### src/rtl/fetch_pc_unit_pkg.sv
// ---------------------------------------------------------------------------
// fetch_pc_unit_pkg
// Purpose : shared definitions for the fetch PC unit and the instruction
//           decoder. This includes the next-PC select encodings, the bus field
//           widths and a helper that identifies the ops that may link.
// Ports   : none (package)
// ---------------------------------------------------------------------------
package fetch_pc_unit_pkg;

  // Width of the next-PC select field and of the immediate field.
  localparam int OP_W  = 3;
  localparam int IMM_W = 26;

  // Next-PC select encodings. Codes 110 and 111 are reserved and behave as PLUS4.
  typedef enum logic [OP_W-1:0] {
    NPC_PLUS4  = 3'b000,
    NPC_BRANCH = 3'b001,
    NPC_JUMP   = 3'b010,
    NPC_JR     = 3'b011,
    NPC_RET    = 3'b100,
    NPC_ERET   = 3'b101
  } npc_op_e;

  // Only JUMP and JR may push a return address. Link is ignored for every other op.
  function automatic logic isLinkOp(input npc_op_e op);
    return (op == NPC_JUMP) || (op == NPC_JR);
  endfunction

endpackage

### src/rtl/fetch_pc_unit_if.sv
// ---------------------------------------------------------------------------
// fetch_pc_unit_if
// Purpose : control/address bus between the decoder/pipeline (master) and the
//           fetch PC unit (slave). All addresses are word addresses.
// Signals : i_pcWr     PC write enable (0 = stall)
//           i_npcOp    next-PC select
//           i_imm      imm16 in [15:0] (branch) / target26 (jump)
//           i_regTgt   register jump target (JR/JALR)
//           i_link     push PC+1 onto the RAS with JUMP/JR
//           i_exc      exception request
//           o_pc       registered current PC
//           o_npc      combinational next PC
//           o_epc      saved exception PC
//           o_rasEmpty / o_rasFull  RAS occupancy flags
//           o_rasUnder RET selected while the RAS is empty
// ---------------------------------------------------------------------------
interface fetch_pc_unit_if #(
  parameter int ADDR_W = 32
) ();
  import fetch_pc_unit_pkg::*;

  logic              i_pcWr;
  logic [OP_W-1:0]   i_npcOp;
  logic [IMM_W-1:0]  i_imm;
  logic [ADDR_W-3:0] i_regTgt;
  logic              i_link;
  logic              i_exc;
  logic [ADDR_W-3:0] o_pc;
  logic [ADDR_W-3:0] o_npc;
  logic [ADDR_W-3:0] o_epc;
  logic              o_rasEmpty;
  logic              o_rasFull;
  logic              o_rasUnder;

  // Master side drives the control inputs and observes the PC state.
  modport master (
    output i_pcWr, i_npcOp, i_imm, i_regTgt, i_link, i_exc,
    input  o_pc, o_npc, o_epc, o_rasEmpty, o_rasFull, o_rasUnder
  );

  // Slave side is the fetch PC unit itself.
  modport slave (
    input  i_pcWr, i_npcOp, i_imm, i_regTgt, i_link, i_exc,
    output o_pc, o_npc, o_epc, o_rasEmpty, o_rasFull, o_rasUnder
  );

endinterface

### src/rtl/fetch_pc_unit_ras_stack.sv
// ---------------------------------------------------------------------------
// ras_stack
// Purpose : return-address stack built as a circular buffer with a saturating
//           occupancy count. When a push arrives on a full stack, the push
//           overwrites the oldest entry. A pop on an empty stack is ignored.
// Ports   : clk, rst (sync, active-low)
//           i_push, i_pushData  write data at ptr, then ptr++
//           i_pop               ptr--, count-- when not empty
//           o_top               most recently pushed live entry
//           o_empty, o_full     occupancy flags
// DEPTH must be a power of two (>=2). This lets the pointer wrap naturally.
// ---------------------------------------------------------------------------
module ras_stack #(
  parameter int DEPTH = 4,
  parameter int W     = 30
) (
  input  logic         clk,
  input  logic         rst,
  input  logic         i_push,
  input  logic         i_pop,
  input  logic [W-1:0] i_pushData,
  output logic [W-1:0] o_top,
  output logic         o_empty,
  output logic         o_full
);

  localparam int PTR_W = $clog2(DEPTH);
  localparam int CNT_W = $clog2(DEPTH + 1);

  logic [W-1:0]     r_mem [DEPTH];
  logic [PTR_W-1:0] r_ptr;
  logic [CNT_W-1:0] r_count;
  logic [PTR_W-1:0] w_topIdx;

  // The pointer always names the next free slot. The top of the stack is
  // therefore the slot just below it, modulo DEPTH.
  assign w_topIdx = r_ptr - PTR_W'(1);
  assign o_top    = r_mem[w_topIdx];
  assign o_empty  = (r_count == '0);
  assign o_full   = (r_count == CNT_W'(DEPTH));

  // Stack state update. A push takes priority, although the caller never asks
  // for a push and a pop in the same cycle. The count stops at DEPTH, so once
  // the pointer wraps, it lands on the oldest entry and the next push replaces it.
  always_ff @(posedge clk) begin
    if (!rst) begin
      r_ptr   <= '0;
      r_count <= '0;
      for (int i = 0; i < DEPTH; i++) begin
        r_mem[i] <= '0;
      end
    end else if (i_push) begin
      r_mem[r_ptr] <= i_pushData;
      r_ptr        <= r_ptr + PTR_W'(1);
      if (r_count != CNT_W'(DEPTH)) begin
        r_count <= r_count + CNT_W'(1);
      end
    end else if (i_pop && (r_count != '0)) begin
      r_ptr   <= r_ptr - PTR_W'(1);
      r_count <= r_count - CNT_W'(1);
    end
  end

endmodule

### src/rtl/fetch_pc_unit.sv
// ---------------------------------------------------------------------------
// fetch_pc_unit
// Purpose : PC register, next-PC mux, EPC register and return-address stack
//           at the head of the fetch stage. The PC drives the instruction
//           memory address. The NPC is exposed for debug and branch compare.
//           All addresses are word addresses (byte address bits [ADDR_W-1:2]).
// Ports   : clk  rising-edge clock
//           rst  synchronous, active-low reset (overrides everything)
//           bus  fetch_pc_unit_if.slave (see the interface for its fields)
// Priority: Exc > PCWr. An exception loads the vector and captures the EPC,
//           even during a stall. The exception leaves the RAS untouched.
// ADDR_W must be at least 30 so that the JUMP region bits [ADDR_W-1:28] exist.
// ---------------------------------------------------------------------------
module fetch_pc_unit
  import fetch_pc_unit_pkg::*;
#(
  parameter int                ADDR_W    = 32,
  parameter logic [ADDR_W-1:0] RESET_PC  = 32'h0000_3000,
  parameter logic [ADDR_W-1:0] EXC_VEC   = 32'h0000_4180,
  parameter int                RAS_DEPTH = 4
) (
  input  logic            clk,
  input  logic            rst,
  fetch_pc_unit_if.slave  bus
);

  localparam int AW = ADDR_W - 2;

  logic [AW-1:0] r_pc;
  logic [AW-1:0] r_epc;
  logic [AW-1:0] w_npc;
  logic [AW-1:0] w_pcPlus1;
  logic [AW-1:0] w_immSext;
  logic [AW-1:0] w_rasTop;
  logic          w_rasEmpty;
  logic          w_rasFull;
  logic          w_push;
  logic          w_pop;
  npc_op_e       w_op;

  assign w_op      = npc_op_e'(bus.i_npcOp);
  assign w_pcPlus1 = r_pc + AW'(1);
  assign w_immSext = {{(AW-16){bus.i_imm[15]}}, bus.i_imm[15:0]};

  // Next-PC selection. An exception overrides the op field. A RET on an empty
  // stack falls back to the register target instead of using stale RAS data.
  // All sums wrap modulo 2^AW.
  always_comb begin
    w_npc = w_pcPlus1;
    if (bus.i_exc) begin
      w_npc = EXC_VEC[ADDR_W-1:2];
    end else begin
      case (w_op)
        NPC_BRANCH: w_npc = w_pcPlus1 + w_immSext;
        NPC_JUMP:   w_npc = {r_pc[AW-1:26], bus.i_imm[25:0]};
        NPC_JR:     w_npc = bus.i_regTgt;
        NPC_RET:    w_npc = w_rasEmpty ? bus.i_regTgt : w_rasTop;
        NPC_ERET:   w_npc = r_epc;
        default:    w_npc = w_pcPlus1;
      endcase
    end
  end

  // The stack only moves on a real, non-exception PC update. A stall freezes
  // the stack along with the PC.
  assign w_push = bus.i_pcWr && !bus.i_exc && bus.i_link && isLinkOp(w_op);
  assign w_pop  = bus.i_pcWr && !bus.i_exc && (w_op == NPC_RET);

  ras_stack #(
    .DEPTH (RAS_DEPTH),
    .W     (AW)
  ) u_ras (
    .clk        (clk),
    .rst        (rst),
    .i_push     (w_push),
    .i_pop      (w_pop),
    .i_pushData (w_pcPlus1),
    .o_top      (w_rasTop),
    .o_empty    (w_rasEmpty),
    .o_full     (w_rasFull)
  );

  // PC and EPC registers. An exception always lands, even with PCWr low. The
  // exception saves the PC of the interrupted instruction. Otherwise, the PC
  // advances only while PCWr is high.
  always_ff @(posedge clk) begin
    if (!rst) begin
      r_pc  <= RESET_PC[ADDR_W-1:2];
      r_epc <= '0;
    end else if (bus.i_exc) begin
      r_pc  <= w_npc;
      r_epc <= r_pc;
    end else if (bus.i_pcWr) begin
      r_pc  <= w_npc;
    end
  end

  assign bus.o_pc       = r_pc;
  assign bus.o_npc      = w_npc;
  assign bus.o_epc      = r_epc;
  assign bus.o_rasEmpty = w_rasEmpty;
  assign bus.o_rasFull  = w_rasFull;
  assign bus.o_rasUnder = (w_op == NPC_RET) && w_rasEmpty && !bus.i_exc;

endmodule

### src/flat_wrapper.sv
// flat-port wrapper written by rule: the top's interface ports become plain ports
module fetch_pc_unit_flat import fetch_pc_unit_pkg::*;
#(
  parameter int                ADDR_W    = 32,
  parameter logic [ADDR_W-1:0] RESET_PC  = 32'h0000_3000,
  parameter logic [ADDR_W-1:0] EXC_VEC   = 32'h0000_4180,
  parameter int                RAS_DEPTH = 4
)
  (clk, rst, bus_i_pcWr, bus_i_npcOp, bus_i_imm, bus_i_regTgt, bus_i_link, bus_i_exc, bus_o_pc, bus_o_npc, bus_o_epc, bus_o_rasEmpty, bus_o_rasFull, bus_o_rasUnder);
  fetch_pc_unit_if #(.ADDR_W(ADDR_W)) bus_i ();
  input  logic clk;
  input  logic rst;
  input wire logic [$bits(bus_i.i_pcWr)-1:0] bus_i_pcWr;
  input wire logic [$bits(bus_i.i_npcOp)-1:0] bus_i_npcOp;
  input wire logic [$bits(bus_i.i_imm)-1:0] bus_i_imm;
  input wire logic [$bits(bus_i.i_regTgt)-1:0] bus_i_regTgt;
  input wire logic [$bits(bus_i.i_link)-1:0] bus_i_link;
  input wire logic [$bits(bus_i.i_exc)-1:0] bus_i_exc;
  output wire logic [$bits(bus_i.o_pc)-1:0] bus_o_pc;
  output wire logic [$bits(bus_i.o_npc)-1:0] bus_o_npc;
  output wire logic [$bits(bus_i.o_epc)-1:0] bus_o_epc;
  output wire logic [$bits(bus_i.o_rasEmpty)-1:0] bus_o_rasEmpty;
  output wire logic [$bits(bus_i.o_rasFull)-1:0] bus_o_rasFull;
  output wire logic [$bits(bus_i.o_rasUnder)-1:0] bus_o_rasUnder;
  assign bus_i.i_pcWr = bus_i_pcWr;
  assign bus_i.i_npcOp = bus_i_npcOp;
  assign bus_i.i_imm = bus_i_imm;
  assign bus_i.i_regTgt = bus_i_regTgt;
  assign bus_i.i_link = bus_i_link;
  assign bus_i.i_exc = bus_i_exc;
  assign bus_o_pc = bus_i.o_pc;
  assign bus_o_npc = bus_i.o_npc;
  assign bus_o_epc = bus_i.o_epc;
  assign bus_o_rasEmpty = bus_i.o_rasEmpty;
  assign bus_o_rasFull = bus_i.o_rasFull;
  assign bus_o_rasUnder = bus_i.o_rasUnder;
  fetch_pc_unit #(.ADDR_W(ADDR_W), .RESET_PC(RESET_PC), .EXC_VEC(EXC_VEC), .RAS_DEPTH(RAS_DEPTH)) u_core (.clk(clk), .rst(rst), .bus(bus_i));
endmodule
### config.mk
export PLATFORM = ihp-sg13g2
export DESIGN_NAME = fetch_pc_unit_flat
export DESIGN_NICKNAME = d
export VERILOG_FILES = /design/src/rtl/fetch_pc_unit_pkg.sv /design/src/rtl/fetch_pc_unit_if.sv /design/src/rtl/fetch_pc_unit_ras_stack.sv /design/src/rtl/fetch_pc_unit.sv /design/src/flat_wrapper.sv
export SDC_FILE = /design/constraint.sdc
export NUM_CORES = 1
export LEC_CHECK = 0
export BUFFER_PORTS_ARGS = -buffer_cell sg13g2_buf_2
export CAP_MARGIN = 10
export CORE_MARGIN = 30
export CORE_UTILIZATION = 45
export DETAILED_ROUTE_END_ITERATION = 16
export REMOVE_ABC_BUFFERS = 1
export SLEW_MARGIN = 20
export SYNTH_ARGS = -nofsm -noshare
export SYNTH_HDL_FRONTEND = slang
export SYNTH_SLANG_ARGS = --single-unit
### constraint.sdc
create_clock -name clk -period 3.1 [get_ports clk]
set_input_delay 0.31 -clock clk [delete_from_list [all_inputs] [get_ports clk]]
set_output_delay 0.31 -clock clk [all_outputs]
set_load 0.02 [all_outputs]
==> metrics.txt, run 1 <==
Routed Antenna Nets 0; buffers plus inverters on the worst setup path 14; Psw 1.25 mW; H-tree Lvls 5; WS Path Type reg2reg; Seq cells post-synth 185; final setup violation count 2; clock skew about 0.0074 ns; die height between 200 and 300 µm; DP Area 24800 µm²; area of the mapped netlist about 22000 µm²; IO Count between 150 and 200; Initial Util 0.456; CTS tree built; Num Clock Sinks ~190; vias per cell ~6.4; Tightest Hold Check Type in2reg; top cells by count, synth dfrbpq_1 (185), o21ai_1 (175), nand2_1 (140), buf_1 (139), nand3_1 (124); Crit path max-delay family buffers and inverters; final hold violations 0; top cell type's share of synthesized area 0.410; n_diodes 0; GP Congestion ~0.55; top cells by area, synth dfrbpq_1 (41%), o21ai_1 (7.2%), mux4_1 (5.2%); Power Dens Cells 230 nW/µm²; r2r setup slk -0.02 ns; first-pass GRT wire length approximately 90000 µm; CP Depth 25; crit path time final approximately 3.1 ns; Vias between 10000 and 15000; CTS buffer count between 40 and 50; final worst setup slack -0.0248 ns; CP endpoint u_core.bus.o_pc[27]; leakage approximately 1400 nW; WL final just over 60000 µm; run status finished, violations left; Avg Cell Area, Syn roughly 15 µm²; FF-to-FF path depth 25; DR DRC count 0; total design power ~6.3 mW; # Taps 0; CP endpoint kind flop; Die W roughly 280 µm; CP max stage delay between 0.2 and 0.25 ns; combinational fraction of design power 0.107; Top FF cell, synth dfrbpq_1; Finished Layout Cells a little under 2000; RR Startpoint u_core.bus.o_pc[0]; pins over their fanout limit 1; Core Rows 58; pin count of the biggest net entering global routing 17; Skew-Pair Late Insertion Delay 0.38 ns; GR Util All Layers 0.0987; root buffer cell buf_8; count leader, synth dfrbpq_1; vias in the first global route approximately 12000; Slew headroom 0.718; initial antenna violation count 0; sequential fraction of the synthesis area 0.410; hpwl dp 48400 µm; failing checks max-fanout violations, negative setup slack; Setup crit start kind flop; Peak VDD IR between 5 and 6 mV; Mapped Cells around 1500; post-synth cell types 37; grt ovf 0; Switching Fraction 0.198; Slew Limit Fails 0; Tcrit/Tclk final 1.01; WL per Instance between 30 and 40 µm; cell-internal power just over 5 mW; synth warn 1; Hold Buf Count CTS 0; power share of the clock group 0.372; R2R Path End u_core.bus.o_pc[27]; Layout area overhead 24.3%; Clock Tree Buf Depth 3; clock-pin slew on the worst setup and hold paths ~0.030 ns; Critical-path top delay cell and4_2; final net count 2025; top achievable clock speed between 0.3 and 0.4 GHz; RSZ-0062 raised after global routing true; Top cell by count, worst path buf_1; worst setup path startpoint u_core.bus.o_pc[0]; Placed Cells between 1500 and 2000; CP arrival 3.37 ns; design area between 20000 and 30000 µm²; sequential fraction of design power 0.521; initial drt markers between 900 and 1000; cell taking the most area after synthesis dfrbpq_1; CP Max Fanout 6; Port-buffer cells approximately 160; CP required roughly 3.4 ns; max_cap viols 0; Die Area about 79000 µm²; Worst Max-Slew Pin Slew slightly above 0.7 ns; core area ~48000 µm²; share of layout cells above drive strength 1 0.149; first-pass iteration count of the detailed router 5
[through the flow]
| stage | worst slack (ns) | hold WS [ns] | util | setup TNS (ns) |
|---|---|---|---|---|
| after floorplan | -0.0329 | 0.262 | - | -0.0329 |
| after global placement | 0.198 | 0.273 | 0.513 | 0 |
| after detailed placement | 0.0914 | 0.276 | 0.513 | 0 |
| after CTS | 0.00287 | 0.161 | 0.553 | 0 |
| after global routing | -0.162 | 0.178 | 0.567 | -1.53 |
| final | -0.0248 | 0.205 | 0.567 | -0.0309 |
[logic make-up after synthesis]
family / synth area share
flip-flops: 0.410
AND/OR/NAND/NOR: 0.226
buffers and inverters: 0.0707
multiplexers: 0.0690
other: 0.000329
XOR/XNOR: 0.0513
AO/OA/AOI/OAI: 0.172
[power by group through the flow]
stage                     sequential (mW)  clock, mW  combinational, mW
after floorplan                      3.34          0              0.318
after global placement               3.32          0              0.599
after detailed placement             3.33          0              0.602
after CTS                            3.30       2.36              0.624
after global routing                 3.30       2.46              0.734
final                                3.30       2.35              0.678
[cell usage in the layout (no fill, tap or decap), types with 5 or more instances in the layout]
| cell | count |
|---|---|
| and4_1 | 5 |
| nor2_1 | 84 |
| or2_1 | 7 |
| nor3_2 | 7 |
| a221oi_1 | 51 |
| nor3_1 | 33 |
| nand4_1 | 17 |
| nor2_2 | 9 |
| nand2_1 | 138 |
| buf_4 | 8 |
| mux4_1 | 30 |
| a21oi_2 | 13 |
| nor4_1 | 8 |
| nor2b_1 | 19 |
| dfrbpq_1 | 176 |
| mux2_1 | 21 |
| a21o_1 | 13 |
| buf_1 | 234 |
| o21ai_1 | 175 |
| nand2b_1 | 43 |
| a21oi_1 | 81 |
| and3_1 | 12 |
| xnor2_1 | 65 |
| tiehi | 185 |
| buf_8 | 44 |
| inv_1 | 52 |
| nand3_1 | 124 |
| a22oi_1 | 39 |
| dfrbpq_2 | 9 |
| nor4_2 | 6 |
| and2_1 | 34 |
| buf_2 | 173 |
| or3_1 | 6 |
| buf_16 | 16 |
| xor2_1 | 13 |
[repair_timing]
action | in CTS | in global routing
pin swaps | 16 | 36
setup endpoints to repair | 17 | 19
setup buffers | 39 | 52
gates resized for setup | 14 | 57
[worst min-delay path, delay by kind of cell]
family / cells / cell delay, ns
buf+inv: 1 / 0.13
compound gates: 1 / 0.04
simple gates: 1 / 0.07
[registers in the layout, summed over array words and instances, names as in the netlist]
register              count
u_core.bus.o_epc         30
u_core.u_ras.r_ptr        2
u_core.u_ras.r_count      3
u_core.u_ras.r_mem      120
u_core.bus.o_pc          30
[worst min path at each step]
stage | end | slack, ns | start | cells past startpoint
floorplan | u_core.u_ras.r_mem[3][0] | 0.26 | u_core.u_ras.r_mem[3][0] | 2
global placement | u_core.u_ras.r_mem[3][25] | 0.27 | u_core.u_ras.r_mem[3][25] | 2
detailed placement | u_core.u_ras.r_mem[3][16] | 0.28 | u_core.u_ras.r_mem[3][16] | 2
CTS | u_core.u_ras.r_mem[2][25] | 0.16 | rst | 3
global route | u_core.u_ras.r_mem[2][25] | 0.18 | rst | 3
finish | u_core.u_ras.r_mem[2][25] | 0.20 | rst | 3
[final cells by class]
cell class	count	area, µm²
Timing Repair Buffer	426	3640
Inverter	45	245
Fill cell	2728	21000
Clock inverter	7	38.1
Sequential cell	185	9080
Tie cell	185	1340
Multi-Input combinational cell	1069	11600
Clock buffer	49	1500
[layer usage]
layer / routed length, µm / track usage
Metal5: 42 / 0
Metal2: 31700 / 0.246
Metal4: 3710 / 0.00411
Metal3: 26700 / 0.154
(Power assumes the default switching activity.)
==> run 2: changes to the inputs <==
SYNTH_HIERARCHICAL = 1   (was unset)
==> metrics.txt, run 2 <==
top cell type's share of synthesized area 0.384 (-0.0268); Slew Limit Fails 0 (unchanged); buffers plus inverters on the worst setup path 5 (-9); DR DRC count 0 (unchanged); final setup violation count 0 (-2); WL per Instance 31.0 µm (-2.1%); Peak VDD IR 8.88 mV (+61%); post-synthesis compound-gate area fraction 0.180 (+0.00751); cell-internal power 5.02 mW (-1.0%); Hold EP u_core/bus.o_epc[4]; Tightest Hold Check Type in2reg; core area 51800 µm² (+7.0%); post-synth cell types 38 (+2.7%); RSZ-0062 raised after global routing true; grt ovf 0 (unchanged); initial drt markers 1059 (+12%); r2r setup slk 0.73 ns (+0.75 ns); top cells by count, synth nand2_1 (349), dfrbpq_1 (185), o21ai_1 (164), a21oi_1 (115), buf_1 (104); # Taps 0 (unchanged); Port-buffer cells 156 (unchanged); Top FF cell, synth dfrbpq_1; FF-to-FF path depth 16 (-36%); area of the mapped netlist 23600 µm² (+7.0%); CP Max Fanout 6 (unchanged); clock skew 0.00785 ns (+0.000453 ns); simple-gate area share of the yosys netlist 0.240 (+0.0144); crit-path cells nand4_1 -> buf_2 -> buf_8 -> nor4_2 -> buf_2 -> buf_2 -> a21oi_1 -> nor2_1 -> nand3_1 -> and3_1 -> a221oi_1 -> a22oi_1 -> xnor2_1 -> o21ai_1 -> buf_2; GR Util Metal4 0.00207 (-0.00204); failing checks max-fanout violations; vias in the first global route 13000 (+7.4%); Initial Util 0.456 (about the same); Mapped Cells 1625 (+11%); H-tree Lvls 5 (unchanged); final hold violations 0 (unchanged); CTS tree built; Die Area 83600 µm² (+5.5%); GP Congestion 0.541 (-2.1%); wire length on Metal3 29100 µm (+9.0%); CP max stage delay 0.21 ns (-0.03 ns); most frequent cells in the layout nand2_1 (349), buf_1 (223), buf_2 (185), tiehi (185), dfrbpq_1 (177); total design power 6.28 mW (-0.80%); combinational fraction of design power 0.099 (-0.008); Hold Buf Count CTS 0 (unchanged); Avg Cell Area, Syn 14.5 µm² (-3.9%); Tcrit/Tclk final 0.966 (-0.0417); Num Clock Sinks 185 (unchanged); Clock Tree Buf Depth 3 (unchanged); Hold WS 0.183 ns (-0.0217 ns); sequential fraction of the synthesis area 0.384 (-0.0268); root buffer cell buf_8; commonest non-fill, non-tap cell in the layout nand2_1; final net count 2173 (+7.3%); Fillers 3036 (+11%); power share of the clock group 0.377 (+0.005); cell taking the most area after synthesis dfrbpq_1; WL final 65500 µm (+5.3%); count leader, synth nand2_1; design area 28200 µm² (+2.7%); first-pass iteration count of the detailed router 5 (unchanged); Metal2 Use GR 0.241 (-0.00549); Biggest register u_core/u_ras/r_mem; synth warn 5 (+4); Die W 289 µm (+2.7%); initial antenna violation count 0 (unchanged); Vias 13400 (+5.8%); R2R Path End u_core/bus.o_pc[25]; hpwl dp 51200 µm (+5.9%); Finished Layout Cells 2114 (+7.5%); RR Startpoint u_core/bus.o_pc[6]; sequential fraction of design power 0.524 (+0.003); die height 289 µm (+2.7%); run status finished, violations left; Critical-path top delay cell dfrbpq_2; top achievable clock speed 0.334 GHz (+4.3%); Psw 1.26 mW (+0.12%); GR Util All Layers 0.0983 (-0.000359); DP Area 25900 µm² (+4.2%); Layout area overhead 19.3%; vias per cell 6.33 (-1.6%); Power Dens Cells 223 nW/µm² (-3.4%); Placed Cells 1985 (+9.1%); max FFs per register 120 (unchanged); Slew headroom 0.796 (+0.0780); n_diodes 0 (unchanged); CP required 2.79 ns (-0.56 ns); Core Rows 60 (+3.4%); first-pass GRT wire length 95800 µm (+6.0%); Top cell by count, worst path buf_2; clock-pin slew on the worst setup and hold paths 0.03 ns (about the same); CP arrival 2.69 ns (-0.68 ns); min-delay src bus_i_exc; WL Metal4 3620 µm (-2.4%); Worst Max-Slew Pin Slew 0.512 ns (-0.196 ns); WS Path Type reg2out; Seq cells post-synth 185 (unchanged); pin count of the biggest net entering global routing 17 (unchanged); post-synthesis mux area share 0.0584 (-0.0107); top cells by area, synth dfrbpq_1 (38%), nand2_1 (11%), o21ai_1 (6.3%); GR peak layer Metal2; max_cap viols 0 (unchanged); largest family of logic cells by synthesized area simple AND/OR/NAND/NOR gates; pins over their fanout limit 1 (unchanged); CTS buffer count 49 (unchanged); crit path time final 3.00 ns (-0.129 ns); Setup crit start kind flop; xor/xnor share of the synthesized area 0.0387 (-0.0126); leakage 1600 nW (+11%); IO Count 157 (unchanged); CP endpoint kind primary output; share of layout cells above drive strength 1 0.139 (-0.00996); Hold Crit Depth 3 (unchanged); Crit path max-delay family simple AND/OR/NAND/NOR gates; length of routed wiring on Metal2 32600 µm (+2.8%); Skew-Pair Late Insertion Delay 0.38 ns (about the same); Routed Antenna Nets 0 (unchanged); GR Util Metal3 0.159 (+0.00461); Switching Fraction 0.200 (+0.00184)
## run 2: area by class of cell
class	count	area [µm²]	area share
clock buffer	49	1500	0.0534
timing repair buffer	417	3460	0.123
sequential	185	9080	0.322
inverter	79	450	0.0160
multi-input combinational	1192	12300	0.437
tie	185	1340	0.0476
clock inverter	7	38.1	0.00135
## run 2: per-stage QoR
step                      TNS (ns)  setup WS, ns  utilization
final                            0         0.104        0.544
after global routing        -0.224       -0.0693        0.544
after CTS                        0      0.000934        0.534
after detailed placement         0         0.174        0.499
after global placement           0         0.228        0.499
after floorplan            -0.0522       -0.0419            -
## run 2: cell families (layout without fill, tap and decap cells)
logic type / Yosys count / count (layout)
compound gates: 418 / 418
xor+xnor: 63 / 63
buf+inv: 246 / 552
flops: 185 / 185
mux: 43 / 43
other cells: 2 / 185
simple gates: 668 / 668
## run 2: repair_timing
action,4_1_cts,5_1_grt
pin swaps,19,39
gates resized for setup,13,37
gates cloned,0,0
endpoints found under the setup margin,15,16
setup buffers,27,47
## run 2: worst max-delay path by stage
| stage | from | slack, ns | end | depth (start not counted) |
|---|---|---|---|---|
| after floorplan | u_core/bus.o_pc[5] | -0.04 | bus_o_npc[28] | 10 |
| after global routing | u_core/bus.o_pc[6] | -0.07 | bus_o_npc[28] | 14 |
| final | u_core/bus.o_pc[6] | 0.10 | bus_o_npc[28] | 15 |
| after global placement | u_core/bus.o_pc[6] | 0.23 | bus_o_npc[24] | 15 |
| after detailed placement | u_core/bus.o_pc[6] | 0.17 | bus_o_npc[24] | 15 |
| after CTS | u_core/bus.o_pc[4] | 0.0009 | bus_o_npc[24] | 14 |
## run 2: per-layer routing
layer | vias up | part of all wire
Metal1 | 6598 | -
Metal2 | 6220 | 0.50
Metal3 | 538 | 0.44
Metal4 | 16 | 0.055
Metal5 | - | 0.0020
## run 2: power by group through the flow
stage / Clock (mW) / Sequential, mW / Combinational (mW)
2_1_floorplan: 0 / 3.34 / 0.292
3_5_place_dp: 0 / 3.32 / 0.581
5_1_grt: 2.48 / 3.29 / 0.674
6_report: 2.37 / 3.29 / 0.619
4_1_cts: 2.38 / 3.29 / 0.590
3_3_place_gp: 0 / 3.32 / 0.580
## run 2: worst register-to-register path, stage delays in order, from the launching register on
cell and delay, ns:
dfrbpq_2 0.21, nand4_1 0.10, buf_2 0.12, buf_1 0.07, or4_1 0.23, buf_1 0.10, nor2_2 0.08, xnor2_1 0.11
nand4_1 0.21, a221oi_1 0.23, buf_2 0.14, buf_2 0.10, nor2_1 0.06, and4_1 0.10, nor4_2 0.21, buf_1 0.12
a21oi_1 0.06
